Note: the PDK is modified. The flow below ran on IHP SG13G2 with a modified .lib file, in which the cells' delays, pin capacitances and power were randomly rescaled. The results are therefore not those of the original IHP SG13G2. The other PDK files (.lef, .gds, wire RC) are unchanged.

--- src/rtl/uart_rx.sv ---
// UART receiver: 8 data bits LSB first, even parity, one stop bit, mid-bit sampling.
// A completed frame is held on the outputs until the consumer acknowledges it.
module uart_rx #(
    parameter int clk_frequency = 27,
    parameter int baud_rate     = 115200
) (
    input  logic       clk,
    input  logic       rst_n,
    input  logic       i_byte_accept,
    input  logic       i_data_bit,
    output logic       o_done,
    output logic [7:0] o_data_byte,
    output logic       parity_error,
    output logic       framing_error
);

    localparam int DATA_W = 8;
    localparam int CPB    = (clk_frequency * 1_000_000) / baud_rate;
    localparam int HALF   = CPB / 2;
    localparam int CNT_W  = ($clog2(CPB) > 16) ? $clog2(CPB) : 16;

    localparam logic [CNT_W-1:0] CPB_END  = CNT_W'(CPB - 1);
    localparam logic [CNT_W-1:0] HALF_END = CNT_W'(HALF - 1);

    typedef enum logic [2:0] {IDLE, START, DATA, PARITY, STOP, DONE} state_t;

    state_t             state;
    logic [CNT_W-1:0]   cnt;
    logic [2:0]         bit_idx;
    logic               sync_p0;
    logic               sync_p1;
    logic [DATA_W-1:0]  shift;
    logic               par_bad;
    logic               cnt_end;

    function automatic logic parity_of(input logic [DATA_W-1:0] v);
        return ^v;
    endfunction

    // Stage p0/p1: two-flop synchronizer, idles high.
    always_ff @(posedge clk or posedge rst_n) begin
        if (rst_n) begin
            sync_p0 <= 1'b1;
            sync_p1 <= 1'b1;
        end else begin
            sync_p0 <= i_data_bit;
            sync_p1 <= sync_p0;
        end
    end

    assign cnt_end = (cnt == CPB_END);

    always_ff @(posedge clk) begin
        if (state == DATA && cnt_end)
            shift <= {sync_p1, shift[DATA_W-1:1]};
        if (state == PARITY && cnt_end)
            par_bad <= sync_p1 ^ parity_of(shift);
    end

    always_ff @(posedge clk or posedge rst_n) begin
        if (rst_n) begin
            state         <= IDLE;
            cnt           <= '0;
            bit_idx       <= '0;
            o_done        <= 1'b0;
            o_data_byte   <= 8'h00;
            parity_error  <= 1'b0;
            framing_error <= 1'b0;
        end else begin
            case (state)
                IDLE: begin
                    if (!sync_p1) begin
                        cnt     <= '0;
                        bit_idx <= '0;
                        state   <= START;
                    end
                end
                START: begin
                    // Half a bit in: a high line here means the low was only a glitch.
                    if (cnt == HALF_END) begin
                        cnt   <= '0;
                        state <= sync_p1 ? IDLE : DATA;
                    end else begin
                        cnt <= cnt + 1'b1;
                    end
                end
                DATA: begin
                    if (cnt_end) begin
                        cnt <= '0;
                        if (bit_idx == 3'd7)
                            state <= PARITY;
                        else
                            bit_idx <= bit_idx + 1'b1;
                    end else begin
                        cnt <= cnt + 1'b1;
                    end
                end
                PARITY: begin
                    if (cnt_end) begin
                        cnt   <= '0;
                        state <= STOP;
                    end else begin
                        cnt <= cnt + 1'b1;
                    end
                end
                STOP: begin
                    if (cnt_end) begin
                        cnt           <= '0;
                        framing_error <= ~sync_p1;
                        parity_error  <= par_bad;
                        o_data_byte   <= shift;
                        o_done        <= 1'b1;
                        state         <= DONE;
                    end else begin
                        cnt <= cnt + 1'b1;
                    end
                end
                DONE: begin
                    if (i_byte_accept) begin
                        o_done <= 1'b0;
                        state  <= IDLE;
                    end
                end
                default: state <= IDLE;
            endcase
        end
    end

endmodule

--- config.mk ---
export PLATFORM = ihp-sg13g2
export DESIGN_NAME = uart_rx
export DESIGN_NICKNAME = d
export VERILOG_FILES = /design/src/rtl/uart_rx.sv
export SDC_FILE = /design/constraint.sdc
export NUM_CORES = 1
export LEC_CHECK = 0
export BUFFER_PORTS_ARGS = -buffer_cell sg13g2_buf_2
export CORE_MARGIN = 25
export CORE_UTILIZATION = 64
export DETAILED_ROUTE_END_ITERATION = 12
export HOLD_SLACK_MARGIN = 0.02
export LIB_FILES = /design/modified/sg13g2_stdcell_typ_1p20V_25C.lib
export PLACE_DENSITY = 0.84
export SLEW_MARGIN = 10
export SYNTH_ARGS = -nofsm -noshare
export SYNTH_HDL_FRONTEND = slang
export SYNTH_SLANG_ARGS = --single-unit
--- constraint.sdc ---
create_clock -name clk -period 3.45 [get_ports clk]
set_input_delay 0.69 -clock clk [delete_from_list [all_inputs] [get_ports clk]]
set_output_delay 0.69 -clock clk [all_outputs]
set_load 0.005 [all_outputs]
--- ihp-sg13g2_excerpts/config.mk ---
# From ihp-sg13g2/config.mk (excerpt)
# A value set with ?= is a default, which the design's own settings replace.
export DONT_USE_CELLS += \
sg13g2_lgcp_1 \
sg13g2_sighold \
sg13g2_slgcp_1 \
sg13g2_dfrbp_2
export CORE_MARGIN ?= 17.5
export PLACE_DENSITY ?= 0.65
export MIN_ROUTING_LAYER    ?= Metal2
export MAX_ROUTING_LAYER    ?= Metal5
--- ihp-sg13g2_excerpts/tech.lef ---
# From ihp-sg13g2/lef/sg13g2_tech.lef (excerpt)
LAYER Metal1
  TYPE ROUTING ;
  DIRECTION HORIZONTAL ;
  PITCH 0.42 ;
  WIDTH 0.16 ;
END Metal1
LAYER Metal2
  TYPE ROUTING ;
  DIRECTION VERTICAL ;
  PITCH 0.48 ;
  WIDTH 0.20 ;
END Metal2
LAYER Metal3
  TYPE ROUTING ;
  DIRECTION HORIZONTAL ;
  PITCH 0.42 ;
  WIDTH 0.20 ;
END Metal3
LAYER Metal4
  TYPE ROUTING ;
  DIRECTION VERTICAL ;
  PITCH 0.48 ;
  WIDTH 0.20 ;
END Metal4
LAYER Metal5
  TYPE ROUTING ;
  DIRECTION HORIZONTAL ;
  PITCH 0.42 ;
  WIDTH 0.20 ;
END Metal5
# From ihp-sg13g2/lef/sg13g2_stdcell.lef (excerpt)
SITE CoreSite
  CLASS CORE ;
  SIZE 0.48 BY 3.78 ;
END CoreSite
--- ihp-sg13g2_excerpts/setRC.tcl ---
# From ihp-sg13g2/setRC.tcl (excerpt)
# Resistance in kohm and capacitance in pF, per um of wire. Final timing uses extracted values instead.
set_layer_rc -layer Metal2 -resistance 2.53519E-03 -capacitance 1.69121E-04
set_layer_rc -layer Metal3 -resistance 1.54329E-03 -capacitance 1.82832E-04
set_layer_rc -layer Metal4 -resistance 6.31424E-04 -capacitance 1.66454E-04
set_layer_rc -layer Metal5 -resistance 6.84051E-04 -capacitance 8.57431E-05
set_wire_rc -signal -resistance 2.07259E-03 -capacitance 1.73072E-04
set_wire_rc -clock -resistance 2.48603E-03 -capacitance 1.44812E-04
--- ihp-sg13g2_excerpts/modified/cells.lib ---
/* Modified .lib (not the original IHP SG13G2 values) */
/* An excerpt, not the whole library; the values are the modified ones that the flow read. Cells:
   for some kinds of gate, the type with the most total area after synthesis of run 1. It also
   covers part of the worst setup path after synthesis of run 1. Some of that path's arcs have their
   delay table, with only the index points near the path's slews and loads. Where several tables fit
   an arc's edges, the slowest sets its delay; tables that set no delay on this path are left out.
   The other tables are samples, cut to their first index points. Other cells, attributes and tables
   are omitted. */
/* /design/modified/sg13g2_stdcell_typ_1p20V_25C.lib (modified) */
library (sg13g2_stdcell_typ_1p20V_25C) {
  delay_model : table_lookup;
  capacitive_load_unit (1,pf);
  leakage_power_unit : "1pW";
  time_unit : "1ns";
  voltage_unit : "1V";
  input_threshold_pct_fall : 50;
  input_threshold_pct_rise : 50;
  nom_voltage : 1.2;
  output_threshold_pct_fall : 50;
  output_threshold_pct_rise : 50;
  slew_lower_threshold_pct_fall : 20;
  slew_lower_threshold_pct_rise : 20;
  slew_upper_threshold_pct_fall : 80;
  slew_upper_threshold_pct_rise : 80;
  power_lut_template (POWER_7x7ds1) {
    variable_1 : input_transition_time;
    variable_2 : total_output_net_capacitance;
  }
  lu_table_template (TIMING_DELAY_7x7ds1) {
    variable_1 : input_net_transition;
    variable_2 : total_output_net_capacitance;
  }
  power_lut_template (passive_POWER_7x1ds1) {
    variable_1 : input_transition_time;
  }
  cell (sg13g2_a21oi_1) {
    area : 9.072;
    cell_leakage_power : 70.9757;
    pin (Y) {
      direction : "output";
      function : "!((A1*A2)+B1)";
      max_capacitance : 0.3;
      timing () {
        related_pin : "A1";
        timing_sense : negative_unate;
        timing_type : combinational;
        cell_rise (TIMING_DELAY_7x7ds1) {
          index_1 ("0.0186, 0.0966, 0.174");
          index_2 ("0.001, 0.0234, 0.039");
          values ( \
            "0.0478484, 0.182277, 0.274111", \
            "0.0741008, 0.215385, 0.307651", \
            "0.0884713, 0.243221, 0.336661" \
          );
        }
      }
    }
    pin (A1) {
      direction : "input";
      capacitance : 0.0029235;
    }
    pin (A2) {
      direction : "input";
      capacitance : 0.00295801;
    }
    pin (B1) {
      direction : "input";
      capacitance : 0.00279194;
    }
  }
  cell (sg13g2_and4_1) {
    area : 14.5152;
    cell_leakage_power : 98.7408;
    pin (X) {
      direction : "output";
      function : "(A*B*C*D)";
      max_capacitance : 0.3;
      timing () {
        related_pin : "D";
        timing_sense : positive_unate;
        timing_type : combinational;
        cell_rise (TIMING_DELAY_7x7ds1) {
          index_1 ("0.174, 0.3294");
          index_2 ("0.001, 0.0234");
          values ( \
            "0.174977, 0.253352", \
            "0.204328, 0.285224" \
          );
        }
      }
    }
    pin (A) {
      direction : "input";
      capacitance : 0.00196691;
    }
    pin (B) {
      direction : "input";
      capacitance : 0.00207151;
    }
    pin (C) {
      direction : "input";
      capacitance : 0.00206769;
    }
    pin (D) {
      direction : "input";
      capacitance : 0.00207429;
    }
  }
  cell (sg13g2_buf_2) {
    area : 9.072;
    pin (X) {
      direction : "output";
      function : "A";
      max_capacitance : 0.6;
      timing () {
        related_pin : "A";
        timing_sense : positive_unate;
        timing_type : combinational;
        cell_rise (TIMING_DELAY_7x7ds1) {
          index_1 ("0.0966, 0.174");
          index_2 ("0.001, 0.0468");
          values ( \
            "0.109405, 0.192726", \
            "0.137748, 0.222802" \
          );
        }
      }
    }
    pin (A) {
      direction : "input";
      capacitance : 0.00240972;
    }
  }
  cell (sg13g2_buf_8) {
    area : 23.5872;
    cell_leakage_power : 505.664;
    pin (X) {
      direction : "output";
      function : "A";
      max_capacitance : 2.4;
    }
    pin (A) {
      direction : "input";
      capacitance : 0.00788052;
    }
  }
  cell (sg13g2_dfrbpq_1) {
    area : 48.9888;
    cell_leakage_power : 403.308;
    pin (Q) {
      direction : "output";
      function : "IQ";
      max_capacitance : 0.3;
      timing () {
        related_pin : "CLK";
        timing_sense : non_unate;
        timing_type : rising_edge;
        cell_fall (TIMING_DELAY_7x7ds1) {
          index_1 ("0.0186, 0.0966");
          index_2 ("0.001, 0.0234");
          values ( \
            "0.185142, 0.250942", \
            "0.230273, 0.296224" \
          );
        }
      }
    }
    pin (CLK) {
      direction : "input";
      capacitance : 0.00265889;
      internal_power () {
        rise_power (passive_POWER_7x1ds1) {
          index_1 ("0.0186, 0.0966");
          values ( \
            "0.0165702, 0.0159907" \
          );
        }
      }
    }
    pin (D) {
      direction : "input";
      capacitance : 0.00136284;
    }
    pin (RESET_B) {
      direction : "input";
      capacitance : 0.00488319;
    }
    ff (IQ,IQN) {
      clear : "RESET_B'";
      clocked_on : "CLK";
      next_state : "D";
    }
  }
  cell (sg13g2_inv_1) {
    area : 5.4432;
    cell_leakage_power : 40.9521;
    pin (Y) {
      direction : "output";
      function : "!(A)";
      max_capacitance : 0.3;
      timing () {
        related_pin : "A";
        timing_sense : negative_unate;
        timing_type : combinational;
        cell_rise (TIMING_DELAY_7x7ds1) {
          index_1 ("0.0186, 0.0966");
          index_2 ("0.001, 0.0234, 0.039");
          values ( \
            "0.0217986, 0.0899907, 0.135825", \
            "0.0422234, 0.135022, 0.182683" \
          );
        }
      }
    }
    pin (A) {
      direction : "input";
      capacitance : 0.00229396;
    }
  }
  cell (sg13g2_mux2_1) {
    area : 18.144;
    cell_leakage_power : 140.413;
    pin (X) {
      direction : "output";
      function : "(!S*A0)+(S*A1)";
      max_capacitance : 0.3;
      timing () {
        related_pin : "S";
        timing_sense : negative_unate;
        timing_type : combinational;
        when : "(A0 * !A1)";
        cell_fall (TIMING_DELAY_7x7ds1) {
          index_1 ("0.0966, 0.174");
          index_2 ("0.001, 0.0234");
          values ( \
            "0.134154, 0.185638", \
            "0.150747, 0.202139" \
          );
        }
      }
      internal_power () {
        related_pin : "S";
        rise_power (POWER_7x7ds1) {
          index_1 ("0.0186, 0.0966, 0.174");
          index_2 ("0.001, 0.0234, 0.039");
          values ( \
            "0.0100752, 0.0104977, 0.0105282", \
            "0.00997383, 0.0103749, 0.0104397", \
            "0.0099392, 0.0102617, 0.01033" \
          );
        }
      }
    }
    pin (A0) {
      direction : "input";
      capacitance : 0.00222444;
    }
    pin (A1) {
      direction : "input";
      capacitance : 0.00230769;
    }
    pin (S) {
      direction : "input";
      capacitance : 0.00404025;
    }
  }
  cell (sg13g2_nand2_1) {
    area : 7.2576;
    cell_leakage_power : 60.1217;
    pin (Y) {
      direction : "output";
      function : "!(A*B)";
      max_capacitance : 0.3;
    }
    pin (A) {
      direction : "input";
      capacitance : 0.00251076;
    }
    pin (B) {
      direction : "input";
      capacitance : 0.00259096;
    }
  }
  cell (sg13g2_nand2_2) {
    area : 10.8864;
    pin (Y) {
      direction : "output";
      function : "!(A*B)";
      max_capacitance : 0.6;
      timing () {
        related_pin : "A";
        timing_sense : negative_unate;
        timing_type : combinational;
        cell_fall (TIMING_DELAY_7x7ds1) {
          index_1 ("0.0186, 0.0966");
          index_2 ("0.001, 0.0468");
          values ( \
            "0.0377522, 0.174742", \
            "0.0661833, 0.231044" \
          );
        }
      }
    }
    pin (A) {
      direction : "input";
      capacitance : 0.00486471;
    }
    pin (B) {
      direction : "input";
      capacitance : 0.00497042;
    }
  }
  cell (sg13g2_nor2_1) {
    area : 7.2576;
    cell_leakage_power : 44.7787;
    pin (Y) {
      direction : "output";
      function : "!(A+B)";
      max_capacitance : 0.3;
    }
    pin (A) {
      direction : "input";
      capacitance : 0.00270621;
    }
    pin (B) {
      direction : "input";
      capacitance : 0.00259796;
    }
  }
  cell (sg13g2_nor4_2) {
    area : 21.7728;
    pin (Y) {
      direction : "output";
      function : "!(A+B+C+D)";
      max_capacitance : 0.6;
      timing () {
        related_pin : "D";
        timing_sense : negative_unate;
        timing_type : combinational;
        cell_rise (TIMING_DELAY_7x7ds1) {
          index_1 ("0.0186, 0.0966");
          index_2 ("0.001, 0.0468, 0.078");
          values ( \
            "0.0809457, 0.441888, 0.682013", \
            "0.112498, 0.47519, 0.716243" \
          );
        }
      }
    }
    pin (A) {
      direction : "input";
      capacitance : 0.0051254;
    }
    pin (B) {
      direction : "input";
      capacitance : 0.00508827;
    }
    pin (C) {
      direction : "input";
      capacitance : 0.00504813;
    }
    pin (D) {
      direction : "input";
      capacitance : 0.00492523;
    }
  }
  cell (sg13g2_o21ai_1) {
    area : 9.072;
    cell_leakage_power : 117.775;
    pin (Y) {
      direction : "output";
      function : "!((A1+A2)*B1)";
      max_capacitance : 0.3;
      timing () {
        related_pin : "A1";
        timing_sense : negative_unate;
        timing_type : combinational;
        cell_rise (TIMING_DELAY_7x7ds1) {
          index_1 ("0.0186, 0.0966, 0.174");
          index_2 ("0.001, 0.0234");
          values ( \
            "0.0862255, 0.288479", \
            "0.122999, 0.330281", \
            "0.14691, 0.366057" \
          );
        }
      }
      internal_power () {
        related_pin : "B1";
        rise_power (POWER_7x7ds1) {
          index_1 ("0.0186, 0.0966");
          index_2 ("0.001, 0.0234, 0.039");
          values ( \
            "0.0027273, 0.00355435, 0.00354208", \
            "0.00248032, 0.00317425, 0.00323701" \
          );
        }
      }
    }
    pin (A1) {
      direction : "input";
      capacitance : 0.0034727;
    }
    pin (A2) {
      direction : "input";
      capacitance : 0.00344082;
    }
    pin (B1) {
      direction : "input";
      capacitance : 0.00330592;
    }
  }
  cell (sg13g2_or2_1) {
    area : 9.072;
    cell_leakage_power : 90.767;
    pin (X) {
      direction : "output";
      function : "(A+B)";
      max_capacitance : 0.3;
      timing () {
        related_pin : "A";
        timing_sense : positive_unate;
        timing_type : combinational;
        cell_rise (TIMING_DELAY_7x7ds1) {
          index_1 ("0.0186, 0.0966, 0.174");
          index_2 ("0.001, 0.0234, 0.039");
          values ( \
            "0.0450934, 0.0978728, 0.132619", \
            "0.0748243, 0.128022, 0.162811", \
            "0.0939976, 0.147891, 0.182647" \
          );
        }
      }
    }
    pin (A) {
      direction : "input";
      capacitance : 0.00167875;
    }
    pin (B) {
      direction : "input";
      capacitance : 0.00156204;
    }
  }
  cell (sg13g2_tiehi) {
    area : 7.2576;
    cell_leakage_power : 62.7114;
    pin (L_HI) {
      direction : "output";
      function : "1";
    }
  }
  cell (sg13g2_xnor2_1) {
    area : 14.5152;
    cell_leakage_power : 140.232;
    pin (Y) {
      direction : "output";
      function : "!(A^B)";
      max_capacitance : 0.3;
      timing () {
        related_pin : "A";
        timing_sense : non_unate;
        timing_type : combinational;
        cell_rise (TIMING_DELAY_7x7ds1) {
          index_1 ("0.0186, 0.0966, 0.174");
          index_2 ("0.001, 0.0234");
          values ( \
            "0.0446048, 0.15286", \
            "0.067189, 0.179238", \
            "0.0812187, 0.202021" \
          );
        }
      }
    }
    pin (A) {
      direction : "input";
      capacitance : 0.00483474;
    }
    pin (B) {
      direction : "input";
      capacitance : 0.00437595;
    }
  }
}
(results with the modified .lib)
# The excerpt's cells in the synthesized netlist of run 1
[synth_cell_usage] cell="dfrbpq_1" n=44 total_area_um2=2155.5
[synth_cell_usage] cell="mux2_1" n=19 total_area_um2=344.7
[synth_cell_usage] cell="o21ai_1" n=17 total_area_um2=154.2
[synth_cell_usage] cell="a21oi_1" n=15 total_area_um2=136.1
[synth_cell_usage] cell="nor2_1" n=18 total_area_um2=130.6
[synth_cell_usage] cell="nand2_1" n=17 total_area_um2=123.4
[synth_cell_usage] cell="xnor2_1" n=8 total_area_um2=116.1
[synth_cell_usage] cell="and4_1" n=6 total_area_um2=87.1
[synth_cell_usage] cell="buf_8" n=3 total_area_um2=70.8
[synth_cell_usage] cell="inv_1" n=13 total_area_um2=70.8
[synth_cell_usage] cell="nor4_2" n=3 total_area_um2=65.3
[synth_cell_usage] cell="buf_2" n=4 total_area_um2=36.3
[synth_cell_usage] cell="nand2_2" n=2 total_area_um2=21.8
[synth_cell_usage] cell="or2_1" n=2 total_area_um2=18.1
[synth_cell_usage] cell="tiehi" n=1 total_area_um2=7.3
[synth_cell_usage] cell="types not in the excerpt (17)" n=67 total_area_um2=725.7
[synth_cell_usage] cell="all cells" n=239 total_area_um2=4263.8

# Cell delays on the worst setup path before layout of run 1
# OpenSTA, ideal clock, no wires.
[synth_path_start] path_type="register to register" launch_clock_arrival_ns=0.0000
[synth_arcs] cell="dfrbpq_1" pins="CLK->Q" edge_in_out="rise->fall" input_transition_ns=0.0000 load_cap_pF=0.0202 arc_delay_ns=0.2307
[synth_arcs] cell="nor4_1" pins="B->Y" edge_in_out="fall->rise" input_transition_ns=0.0834 load_cap_pF=0.0048 arc_delay_ns=0.2309
[synth_arcs] cell="and4_1" pins="D->X" edge_in_out="rise->rise" input_transition_ns=0.1908 load_cap_pF=0.0150 arc_delay_ns=0.2274
[synth_arcs] cell="nand2_2" pins="A->Y" edge_in_out="rise->fall" input_transition_ns=0.0798 load_cap_pF=0.0111 arc_delay_ns=0.0950
[synth_arcs] cell="nor4_2" pins="D->Y" edge_in_out="fall->rise" input_transition_ns=0.0749 load_cap_pF=0.0024 arc_delay_ns=0.1152
[synth_arcs] cell="buf_2" pins="A->X" edge_in_out="rise->rise" input_transition_ns=0.1154 load_cap_pF=0.0408 arc_delay_ns=0.1890
[synth_arcs] cell="mux2_1" pins="S->X" edge_in_out="rise->fall" input_transition_ns=0.1094 load_cap_pF=0.0014 arc_delay_ns=0.1378
[synth_path_end] t_arrival_ns=1.2260 t_required_ns=3.3064 setup_slack_ns=2.0804

(results with the modified .lib)
==> flow_metrics.tcl, run 1 <==
set metrics [dict create \
    clkSinkCount 44 \
    critPathRequiredTime_ns 3.59 \
    vias_per_cell 6.563 \
    synth_area_um2 4264 \
    start_util_pct 66.22 \
    timing.fmax_ghz 0.5746 \
    rsz0062_at_grt "no" \
    grt_overflow 0 \
    fp.dieH_um 131.6 \
    start_kind "register" \
    switching_share_pct 14.05 \
    first_pass_iters 4 \
    p_seq_share_pct 73.6 \
    maxSlewViolCount 0 \
    rr_endpoint "o_data_byte[1]" \
    synth_seq_cells 44 \
    cts.path.max_buffers 2 \
    taps 0 \
    die-width_um 131.6 \
    final-setup-viol-count 0 \
    p_leak_nw 133.9 \
    synthDistinctLibCells 32 \
    hold_end "sync_p1" \
    rrSetupSlack_ns 1.71 \
    place.gp.congestion 0.5158 \
    clock_skew_ns 0.006172 \
    power_density_nw_per_um2 339.4 \
    cts_resized 0 \
    synthCells 239 \
    finalCritPeriodShare_pct 50.45 \
    reg2reg_depth 6 \
    worstReg2RegStart "cnt[12]" \
    cts_tree "done" \
    worst_slew_pin_slew_ns 0.4475 \
    antenna_found_initial 0 \
    nNetsFinal 279 \
    grt_pass1_wl_mm 11.17 \
    max-slew-margin-rel_pct 82.15 \
    p_sw_mw 0.2185 \
    drv_cap 0 \
    fin_tns_setup_ns 0 \
    period_needed_ns 1.740 \
    worstPathMaxFanout 8 \
    final-instance-count-excl-fill 277 \
    drc_errors 0 \
    cts_buffers 9 \
    die_area_um2 17320 \
    hp-class "reg2reg" \
    ys.flop_type "dfrbpq_1" \
    htreeDepth 3 \
    fp.coreArea_um2 6439 \
    yosysWarningCount 1 \
    status "complete, no violations" \
    drtIter0Drc 94 \
    intPower_mw 1.336 \
    worstHoldPathCells 0 \
    clk_pin_slew_worst_paths_ns 0.05 \
    rows 21 \
    diodes 0 \
    crit_path_end_kind "register" \
    drv_fanout 0 \
    power_frac_comb_pct 10.8 \
    grt_max_degree 9 \
    insertion_delay_ns 0.27 \
    avgSynthCellArea_um2 17.84 \
    ir_worst_vdd_mv 2.746 \
    cts-root-buf "buf_4" \
    fillers 281 \
    portBuffers 14 \
    holdBufCountCts 0 \
    report.final.hold_viol_count 0 \
    first_global_vias 1840 \
    holdCritStartpoint "sync_p0" \
    drive_gt1_share_pct 11.91 \
    seq_area_frac_synth_pct 50.55 \
    grt_use_total_pct 5.684 \
    area_growth_pct 7.447 \
    path_class "reg2reg" \
    boundaryPins 15 \
    hpwl_mm 5.135 \
    wirelength_mm 6.732 \
    vias 1818 \
    drtAntennaViolNets 0 \
    post-cts-setup-buffers 0 \
    critPathArrivalTime_ns 1.88 \
    placed_cells 264 \
    pwr-share-clk_pct 15.7 \
    wire_per_inst_um 24.30 \
]
[worst max-delay path by stage]
stage | from | to | slack [ns] | cells after the start
3_5_place_dp | cnt[1] | o_data_byte[7] | 1.71 | 6
6_report | cnt[12] | o_data_byte[1] | 1.71 | 6
5_1_grt | cnt[8] | o_data_byte[7] | 1.57 | 6
4_1_cts | cnt[1] | o_data_byte[1] | 1.70 | 6
3_3_place_gp | cnt[1] | o_data_byte[2] | 1.76 | 6
2_1_floorplan | rst_n | bit_idx[0] | 1.87 | 1
[cells in the mapped netlist, types with 2 or more instances]
cell	count	area, um^2
nor3_1	5	45.36
buf_8	3	70.76
nand2_1	17	123.4
a21oi_1	15	136.1
xnor2_1	8	116.1
nand4_1	10	108.9
nor2_1	18	130.6
o21ai_1	17	154.2
nand3b_1	2	25.40
or2_1	2	18.14
a21o_1	2	25.40
nor4_2	3	65.32
nor2b_1	6	54.43
nor4_1	5	54.43
dfrbpq_1	44	2156
a22oi_1	2	21.70
and4_1	6	87.09
inv_1	13	70.76
buf_1	3	21.77
and2_1	3	27.22
nand2_2	2	21.77
xor2_1	7	101.6
nand3_1	12	108.9
and3_1	5	63.50
mux2_1	19	344.7
buf_2	4	36.29
[placed cells by master (no fill, tap or decap), drive strengths merged, types with 3 or more instances in the layout]
cell type | synthesis | final
and4 | 6 | 6
dfrbpq | 44 | 44
nor4 | 8 | 8
buf | 10 | 40
nor2 | 18 | 18
xnor2 | 8 | 8
tiehi | 1 | 9
nor3 | 6 | 6
inv | 13 | 13
nand4 | 10 | 10
and3 | 5 | 5
xor2 | 7 | 7
nand2 | 19 | 19
o21ai | 17 | 17
mux2 | 19 | 19
nor2b | 6 | 6
and2 | 3 | 3
nand3 | 12 | 12
a21oi | 15 | 15
[routing by layer]
| layer | up-vias | global-route usage [%] | routed length, um |
|---|---|---|---|
| Metal3 | 54 | 8.962 | 3056 |
| Metal2 | 822 | 14.15 | 3388 |
| Metal4 | 0 | 0.2367 | 287 |
| Metal1 | 942 | - | - |
| Metal5 | - | 0 | 0 |
[metrics by stage]
step	setup WS [ns]	util, %	total power [mW]	hold slack (ns)	area [um^2]
final	1.710	71.15	1.555	0.2581	4581
after global routing	1.572	71.15	1.600	0.2678	4581
after global placement	1.756	68.55	1.321	0.2231	4414
after floorplan	1.870	-	1.310	0.2212	4322
after detailed placement	1.714	68.55	1.323	0.2465	4414
after CTS	1.704	71.15	1.557	0.2601	4581
[power groups by stage]
stage | Clock, mW | Sequential (mW) | Combinational (mW)
after floorplan | 0 | 1.15 | 0.160
after global placement | 0 | 1.16 | 0.163
after detailed placement | 0 | 1.16 | 0.163
after CTS | 0.249 | 1.14 | 0.164
after global routing | 0.268 | 1.15 | 0.184
final | 0.243 | 1.14 | 0.167
[state kept, by name, indices dropped and copies added, names as in the netlist]
| signal | cells |
|---|---|
| cnt | 16 |
| o_data_byte | 8 |
| shift | 8 |
| bit_idx | 3 |
| state | 3 |
| framing_error | 1 |
| o_done | 1 |
| par_bad | 1 |
| parity_error | 1 |
| sync_p0 | 1 |
| sync_p1 | 1 |
[kinds of logic after synthesis]
family          share of synthesized area [%]
simple gates                            23.15
flops                                   50.55
compound gates                          8.254
buf+inv                                 4.681
mux                                     8.085
xor+xnor                                5.106
other cells                            0.1702
[critical path, stage by stage, from the launching register on]
cell and delay [ns]:
dfrbpq_1 0.27, nor4_2 0.28, and4_1 0.25, nand2_2 0.14, nor4_2 0.23, buf_1 0.28
mux2_1 0.16
[final cells by class]
cell class | instances | area (um^2) | area share (%)
sequential | 44 | 2156 | 47.05
tie | 9 | 65.32 | 1.426
multi-input combinational | 171 | 1901 | 41.50
inverter | 13 | 70.76 | 1.545
timing repair buffer | 27 | 221.4 | 4.832
clock buffer | 13 | 166.9 | 3.644
(Power assumes the default switching activity.)
==> run 2: changes to the inputs <==
--- a/config.mk
+++ b/config.mk
@@ -5,13 +5,14 @@
 export SDC_FILE = /design/constraint.sdc
 export NUM_CORES = 1
 export LEC_CHECK = 0
+export ABC_AREA = 1
 export BUFFER_PORTS_ARGS = -buffer_cell sg13g2_buf_2
 export CORE_MARGIN = 25
-export CORE_UTILIZATION = 64
+export CORE_UTILIZATION = 59
 export DETAILED_ROUTE_END_ITERATION = 12
 export HOLD_SLACK_MARGIN = 0.02
 export LIB_FILES = /design/modified/sg13g2_stdcell_typ_1p20V_25C.lib
-export PLACE_DENSITY = 0.84
+export PLACE_DENSITY = 0.79
 export SLEW_MARGIN = 10
 export SYNTH_ARGS = -nofsm -noshare
 export SYNTH_HDL_FRONTEND = slang
==> constraint.sdc (replaced) <==
create_clock -name clk -period 1.8 [get_ports clk]
set_input_delay 0.36 -clock clk [delete_from_list [all_inputs] [get_ports clk]]
set_output_delay 0.36 -clock clk [all_outputs]
set_load 0.005 [all_outputs]
(results with the modified .lib)
==> flow_metrics.tcl, run 2 <==
set metrics [dict create \
    status "complete, no violations" \
    post-route-util_pct 67.86 \
    post-cts-setup-buffers 0 \
    grt_max_degree 9 \
    fp.coreArea_um2 6554 \
    synth_area_um2 4084 \
    worstHoldPathCells 2 \
    reg2reg_depth 9 \
    rrSetupSlack_ns 0.31 \
    area_growth_pct 8.885 \
    fillers 322 \
    taps 0 \
    place_area_um2 4280 \
    ir_worst_vdd_mv 5.983 \
    largestRegisters "cnt x16, o_data_byte x8, shift x8" \
    maxSlewViolCount 0 \
    synth_seq_cells 44 \
    clk_pin_slew_worst_paths_ns 0.05 \
    cts.path.max_buffers 2 \
    timing.fmax_ghz 0.6718 \
    die-width_um 133.2 \
    grt_pass1_wl_mm 9.993 \
    wirelength_mm 5.784 \
    ys.flop_type "dfrbpq_1" \
    holdBufCountCts 0 \
    final_common_cell "dfrbpq_1" \
    synth_top_area_share_pct 52.78 \
    cpPeakStageDelay_ns 0.28 \
    worstReg2RegStart "cnt[6]" \
    wl_metal2_mm 3.148 \
    rows 21 \
    avgSynthCellArea_um2 16.21 \
    first_pass_iters 4 \
    fin_area_um2 4447 \
    nNetsFinal 297 \
    largest_register_ffs 16 \
    crit_path_end_kind "register" \
    power_density_nw_per_um2 722.6 \
    wl_metal3_mm 2.552 \
    start_util_pct 62.32 \
    wire_per_inst_um 19.61 \
    diodes 0 \
    drive_gt1_share_pct 18.64 \
    synth.largest_area_cell "dfrbpq_1" \
    vias_per_cell 5.753 \
    rsz0062_at_grt "no" \
    report.final.hold_viol_count 0 \
    drv_fanout 0 \
    path_class "reg2reg" \
    clkSinkCount 44 \
    synth_common_cells "dfrbpq_1 (44), a21oi_1 (30), nor2_1 (30)" \
    holdCritStartpoint "i_data_bit" \
    insertion_delay_ns 0.27 \
    cts_resized 0 \
    slowest_stage "dfrbpq_1" \
    first_global_vias 1777 \
    cp_top_family "simple AND/OR/NAND/NOR gates" \
    grt_use_total_pct 4.929 \
    place.gp.congestion 0.4672 \
    cts_tree "done" \
    htreeDepth 3 \
    synth_most_common_cell "dfrbpq_1" \
    worst_slew_pin_slew_ns 0.2679 \
    fp.dieH_um 133.2 \
    synthDistinctLibCells 30 \
    start_kind "register" \
    cp-startpoint "cnt[6]" \
    seq_area_frac_synth_pct 52.78 \
    cp.buffers_inverters 2 \
    boundaryPins 15 \
    drc_errors 0 \
    worstPathMaxFanout 8 \
    critPathArrivalTime_ns 1.61 \
    drv_cap 0 \
    antenna_found_initial 0 \
    drtAntennaViolNets 0 \
    yosysWarningCount 1 \
    hp-class "in2reg" \
    portBuffers 14 \
    finalCritPeriodShare_pct 82.69 \
    vias 1697 \
    synthCells 252 \
    max-slew-margin-rel_pct 89.31 \
    hpwl_mm 4.513 \
    rr_endpoint "o_data_byte[4]" \
    die_area_um2 17740 \
    drtIter0Drc 76 \
    cts-root-buf "buf_4" \
    final-setup-viol-count 0 \
    path_common_cell "nor2_2" \
    hold_end "sync_p0" \
    top_register "cnt" \
    worstPathCellList "inv_4 -> nor2_2 -> nand3_1 -> nor2_2 -> nand2_2 -> nor2b_2 -> buf_1 -> nor2_1 -> a21oi_1" \
    cts_buffers 9 \
    yosys-top-cells-area "dfrbpq_1 (53%), a21oi_1 (6.7%), nor2_1 (5.3%)" \
    period_needed_ns 1.488 \
    critPathRequiredTime_ns 1.92 \
    final_cell_mix "dfrbpq_1 (44), nor2_1 (30), a21oi_1 (30)" \
    clock_skew_ns 0.002666 \
    dr_wl_metal4_um 83 \
    p_leak_nw 147.0 \
    grt_overflow 0 \
    fin_tns_setup_ns 0 \
]
[run 2: how the worst max path moves through the flow]
stage,depth (start not counted),endpoint,slack (ns)
6_report,9,o_data_byte[4],0.31
4_1_cts,9,o_data_byte[4],0.32
3_3_place_gp,9,o_data_byte[4],0.37
2_1_floorplan,9,o_data_byte[3],0.54
5_1_grt,9,cnt[7],0.13
3_5_place_dp,9,o_data_byte[2],0.32
[run 2: report_power, final]
| group | switching (mW) | internal [mW] | total (mW) |
|---|---|---|---|
| Combinational | 0.306 | 0.234 | 0.540 |
| Clock | 0.204 | 0.261 | 0.465 |
| Sequential | 0.0482 | 2.16 | 2.21 |
| Total | 0.558 | 2.66 | 3.21 |
[run 2: metrics by stage]
step                      cells  power [mW]  hold WS, ns  worst slack (ns)
after floorplan             260       2.672       0.2212            0.5380
after CTS                   295       3.223       0.1962            0.3232
after global routing        295       3.349       0.1852            0.1338
final                       295       3.214       0.2090            0.3115
after detailed placement    282       2.776       0.2259            0.3218
after global placement      282       2.774       0.2214            0.3738
[run 2: cell families (layout without fill, tap and decap cells)]
kind of cell	after synthesis	count (layout)	share of synthesized area [%]
compound gates	46	46	10.70
flops	44	44	52.78
simple gates	111	111	24.21
buf+inv	37	72	7.241
mux	3	3	1.333
xor+xnor	10	10	3.554
other cells	1	9	0.1777
[run 2: metal layers]
metal,GRT usage [%],part of all wire (%),vias to the layer above
Metal5,0,0,-
Metal4,0,1.4,0
Metal3,8.228,44,20
Metal2,11.88,54,741
Metal1,-,-,936
[run 2: cell type report]
class,instances,area (um^2),area share (%)
flip-flops and latches,44,2156,48.47
multi-input cells,170,1626,36.56
tie cells,9,65.32,1.469
inverters,33,219.5,4.937
clock buffers,13,166.9,3.754
repair buffers,26,214.1,4.814
==> run 3: changes to the inputs <==
==> constraint.sdc (replaced) <==
create_clock -name clk -period 1.4 [get_ports clk]
set_input_delay 0.28 -clock clk [delete_from_list [all_inputs] [get_ports clk]]
set_output_delay 0.28 -clock clk [all_outputs]
set_load 0.005 [all_outputs]
(results with the modified .lib)
==> flow_metrics.tcl, run 3 (synthesis gave the netlist of run 2 again) <==
set metrics [dict create \
    timing.fmax_ghz 0.7139 \
    fillers 281 \
    clkSinkCount 44 \
    grt_overflow 0 \
    final-setup-viol-count 1 \
    antenna_found_initial 0 \
    taps 0 \
    placed_cells 293 \
    nNetsFinal 322 \
    die_area_um2 17740 \
    worstPathCellList "inv_2 -> nand4_1 -> nor2_2 -> nand2_2 -> nor2b_2 -> buf_2 -> buf_8 -> nor2_2 -> a21oi_2" \
    fp.dieH_um 133.2 \
    hpwl_mm 5.052 \
    p_leak_nw 129.4 \
    area_growth_pct 17.99 \
    seq_area_um2 2174 \
    drc_errors 0 \
    vias_per_cell 5.803 \
    rsz0062_at_grt "yes" \
    first_pass_iters 4 \
    largestRegisters "cnt x16, o_data_byte x8, shift x8" \
    path_common_cell "nor2_2" \
    final_cell_mix "dfrbpq_1 (34), buf_1 (30), a21oi_1 (28)" \
    portBuffers 14 \
    drive_gt1_share_pct 28.75 \
    holdBufCountCts 0 \
    grt_max_degree 9 \
    cpPeakStageDelay_ns 0.24 \
    worst_slack_ns -0.0007614 \
    drtIter0Drc 161 \
    insertion_delay_ns 0.27 \
    diodes 0 \
    critPathRequiredTime_ns 1.53 \
    slowest_stage "dfrbpq_2" \
    grt_pass1_wl_mm 10.80 \
    rows 21 \
    grt_use_total_pct 5.321 \
    drv_fanout 0 \
    boundaryPins 15 \
    htreeDepth 3 \
    wire_per_inst_um 21.20 \
    cts-root-buf "buf_4" \
    report.final.hold_viol_count 0 \
    first_global_vias 1876 \
    largest_register_ffs 16 \
    clk_pin_slew_worst_paths_ns 0.05 \
    clock_skew_ns 0.005181 \
    drv_cap 0 \
    path_class "reg2reg" \
    top_register "cnt" \
    drtAntennaViolNets 0 \
    wirelength_mm 6.783 \
    place.gp.congestion 0.4702 \
    cts.path.max_buffers 2 \
    start_util_pct 62.32 \
    final-instance-count-excl-fill 320 \
    start_kind "register" \
    multiInputGateArea_um2 1707 \
    die-width_um 133.2 \
    fp.coreArea_um2 6554 \
    status "complete, but fails checks" \
    cts_buffers 9 \
    crit_path_end_kind "register" \
    max-slew-margin-rel_pct 89.85 \
    final_common_cell "dfrbpq_1" \
    post-route-util_pct 73.53 \
    hp-class "in2reg" \
    critPathArrivalTime_ns 1.53 \
    violations "negative setup slack" \
    power_density_nw_per_um2 906.2 \
    vias 1857 \
    ir_worst_vdd_mv 8.616 \
    period_needed_ns 1.401 \
    cts_tree "done" \
    maxSlewViolCount 0 \
    finalCritPeriodShare_pct 100.1 \
    worst_slew_pin_slew_ns 0.2545 \
    worstPathMaxFanout 8 \
]
-- run 3: cell count changes in the layout (fill, tap and decap cells not counted), moves of 8 or more --
cell	before	now
buf_1	12	30
dfrbpq_1	44	34
dfrbpq_2	0	10
nor2_1	30	22
nor2_2	11	19
-- run 3: final cells by class --
class / instances / area share [%]
clock buffer: 13 / 3.464
inverter: 33 / 4.857
sequential: 44 / 45.11
timing repair buffer: 51 / 9.789
tie: 9 / 1.355
multi-input combinational: 170 / 35.43
-- run 3: worst paths after layout --
kind / start / to / slack [ns] / cells past startpoint
worst max-delay path: cnt[1] / o_data_byte[2] / -0.0008 / 9
worst min-delay path: i_data_bit / sync_p0 / 0.13 / 2
worst max register to register: cnt[1] / o_data_byte[2] / -0.0008 / 9
worst min register to register: sync_p0 / sync_p1 / 0.24 / 0
max in group asynchronous: rst_n / cnt[3] / 0.65 / 3
min in group asynchronous: rst_n / cnt[11] / 0.40 / 2
-- run 3: worst max-delay path: cells and delay by family (launching register included) --
family          cells  cell delay, ns
buf+inv             3            0.29
compound gates      1            0.05
simple gates        5            0.68
flops               1            0.24
-- run 3: repair_timing --
item	CTS	global route
endpoints found under the setup margin	1	36
pin swaps	0	13
gates resized for setup	0	38
endpoints found under the hold margin	0	0
setup buffers	1	14
cloned	0	0
-- run 3: through the flow --
step | setup TNS [ns] | setup WS [ns] | hold slack [ns] | total power, mW | area (um^2)
3_3_place_gp | 0 | 0.09450 | 0.2230 | 3.599 | 4398
3_5_place_dp | 0 | 0.03057 | 0.2224 | 3.622 | 4398
2_1_floorplan | 0 | 0.1380 | 0.2212 | 3.436 | 4142
4_1_cts | 0 | 0.01469 | 0.1257 | 4.192 | 4572
6_report | -0.0007614 | -0.0007614 | 0.1317 | 4.367 | 4819
5_1_grt | -1.127 | -0.1108 | 0.1135 | 4.530 | 4819
-- run 3: where the power goes --
group          switching, mW  internal (mW)  total, mW
combinational          0.479          0.428      0.908
sequential            0.0638           2.80       2.86
clock                  0.261          0.336      0.597
-- run 3: metal layers --
layer | global-route usage, % | share of wire [%] | routed length (um)
Metal3 | 8.348 | 43 | 2915
Metal4 | 0.1040 | 2.9 | 194
Metal5 | 0 | 0 | 0
Metal2 | 13.41 | 54 | 3672
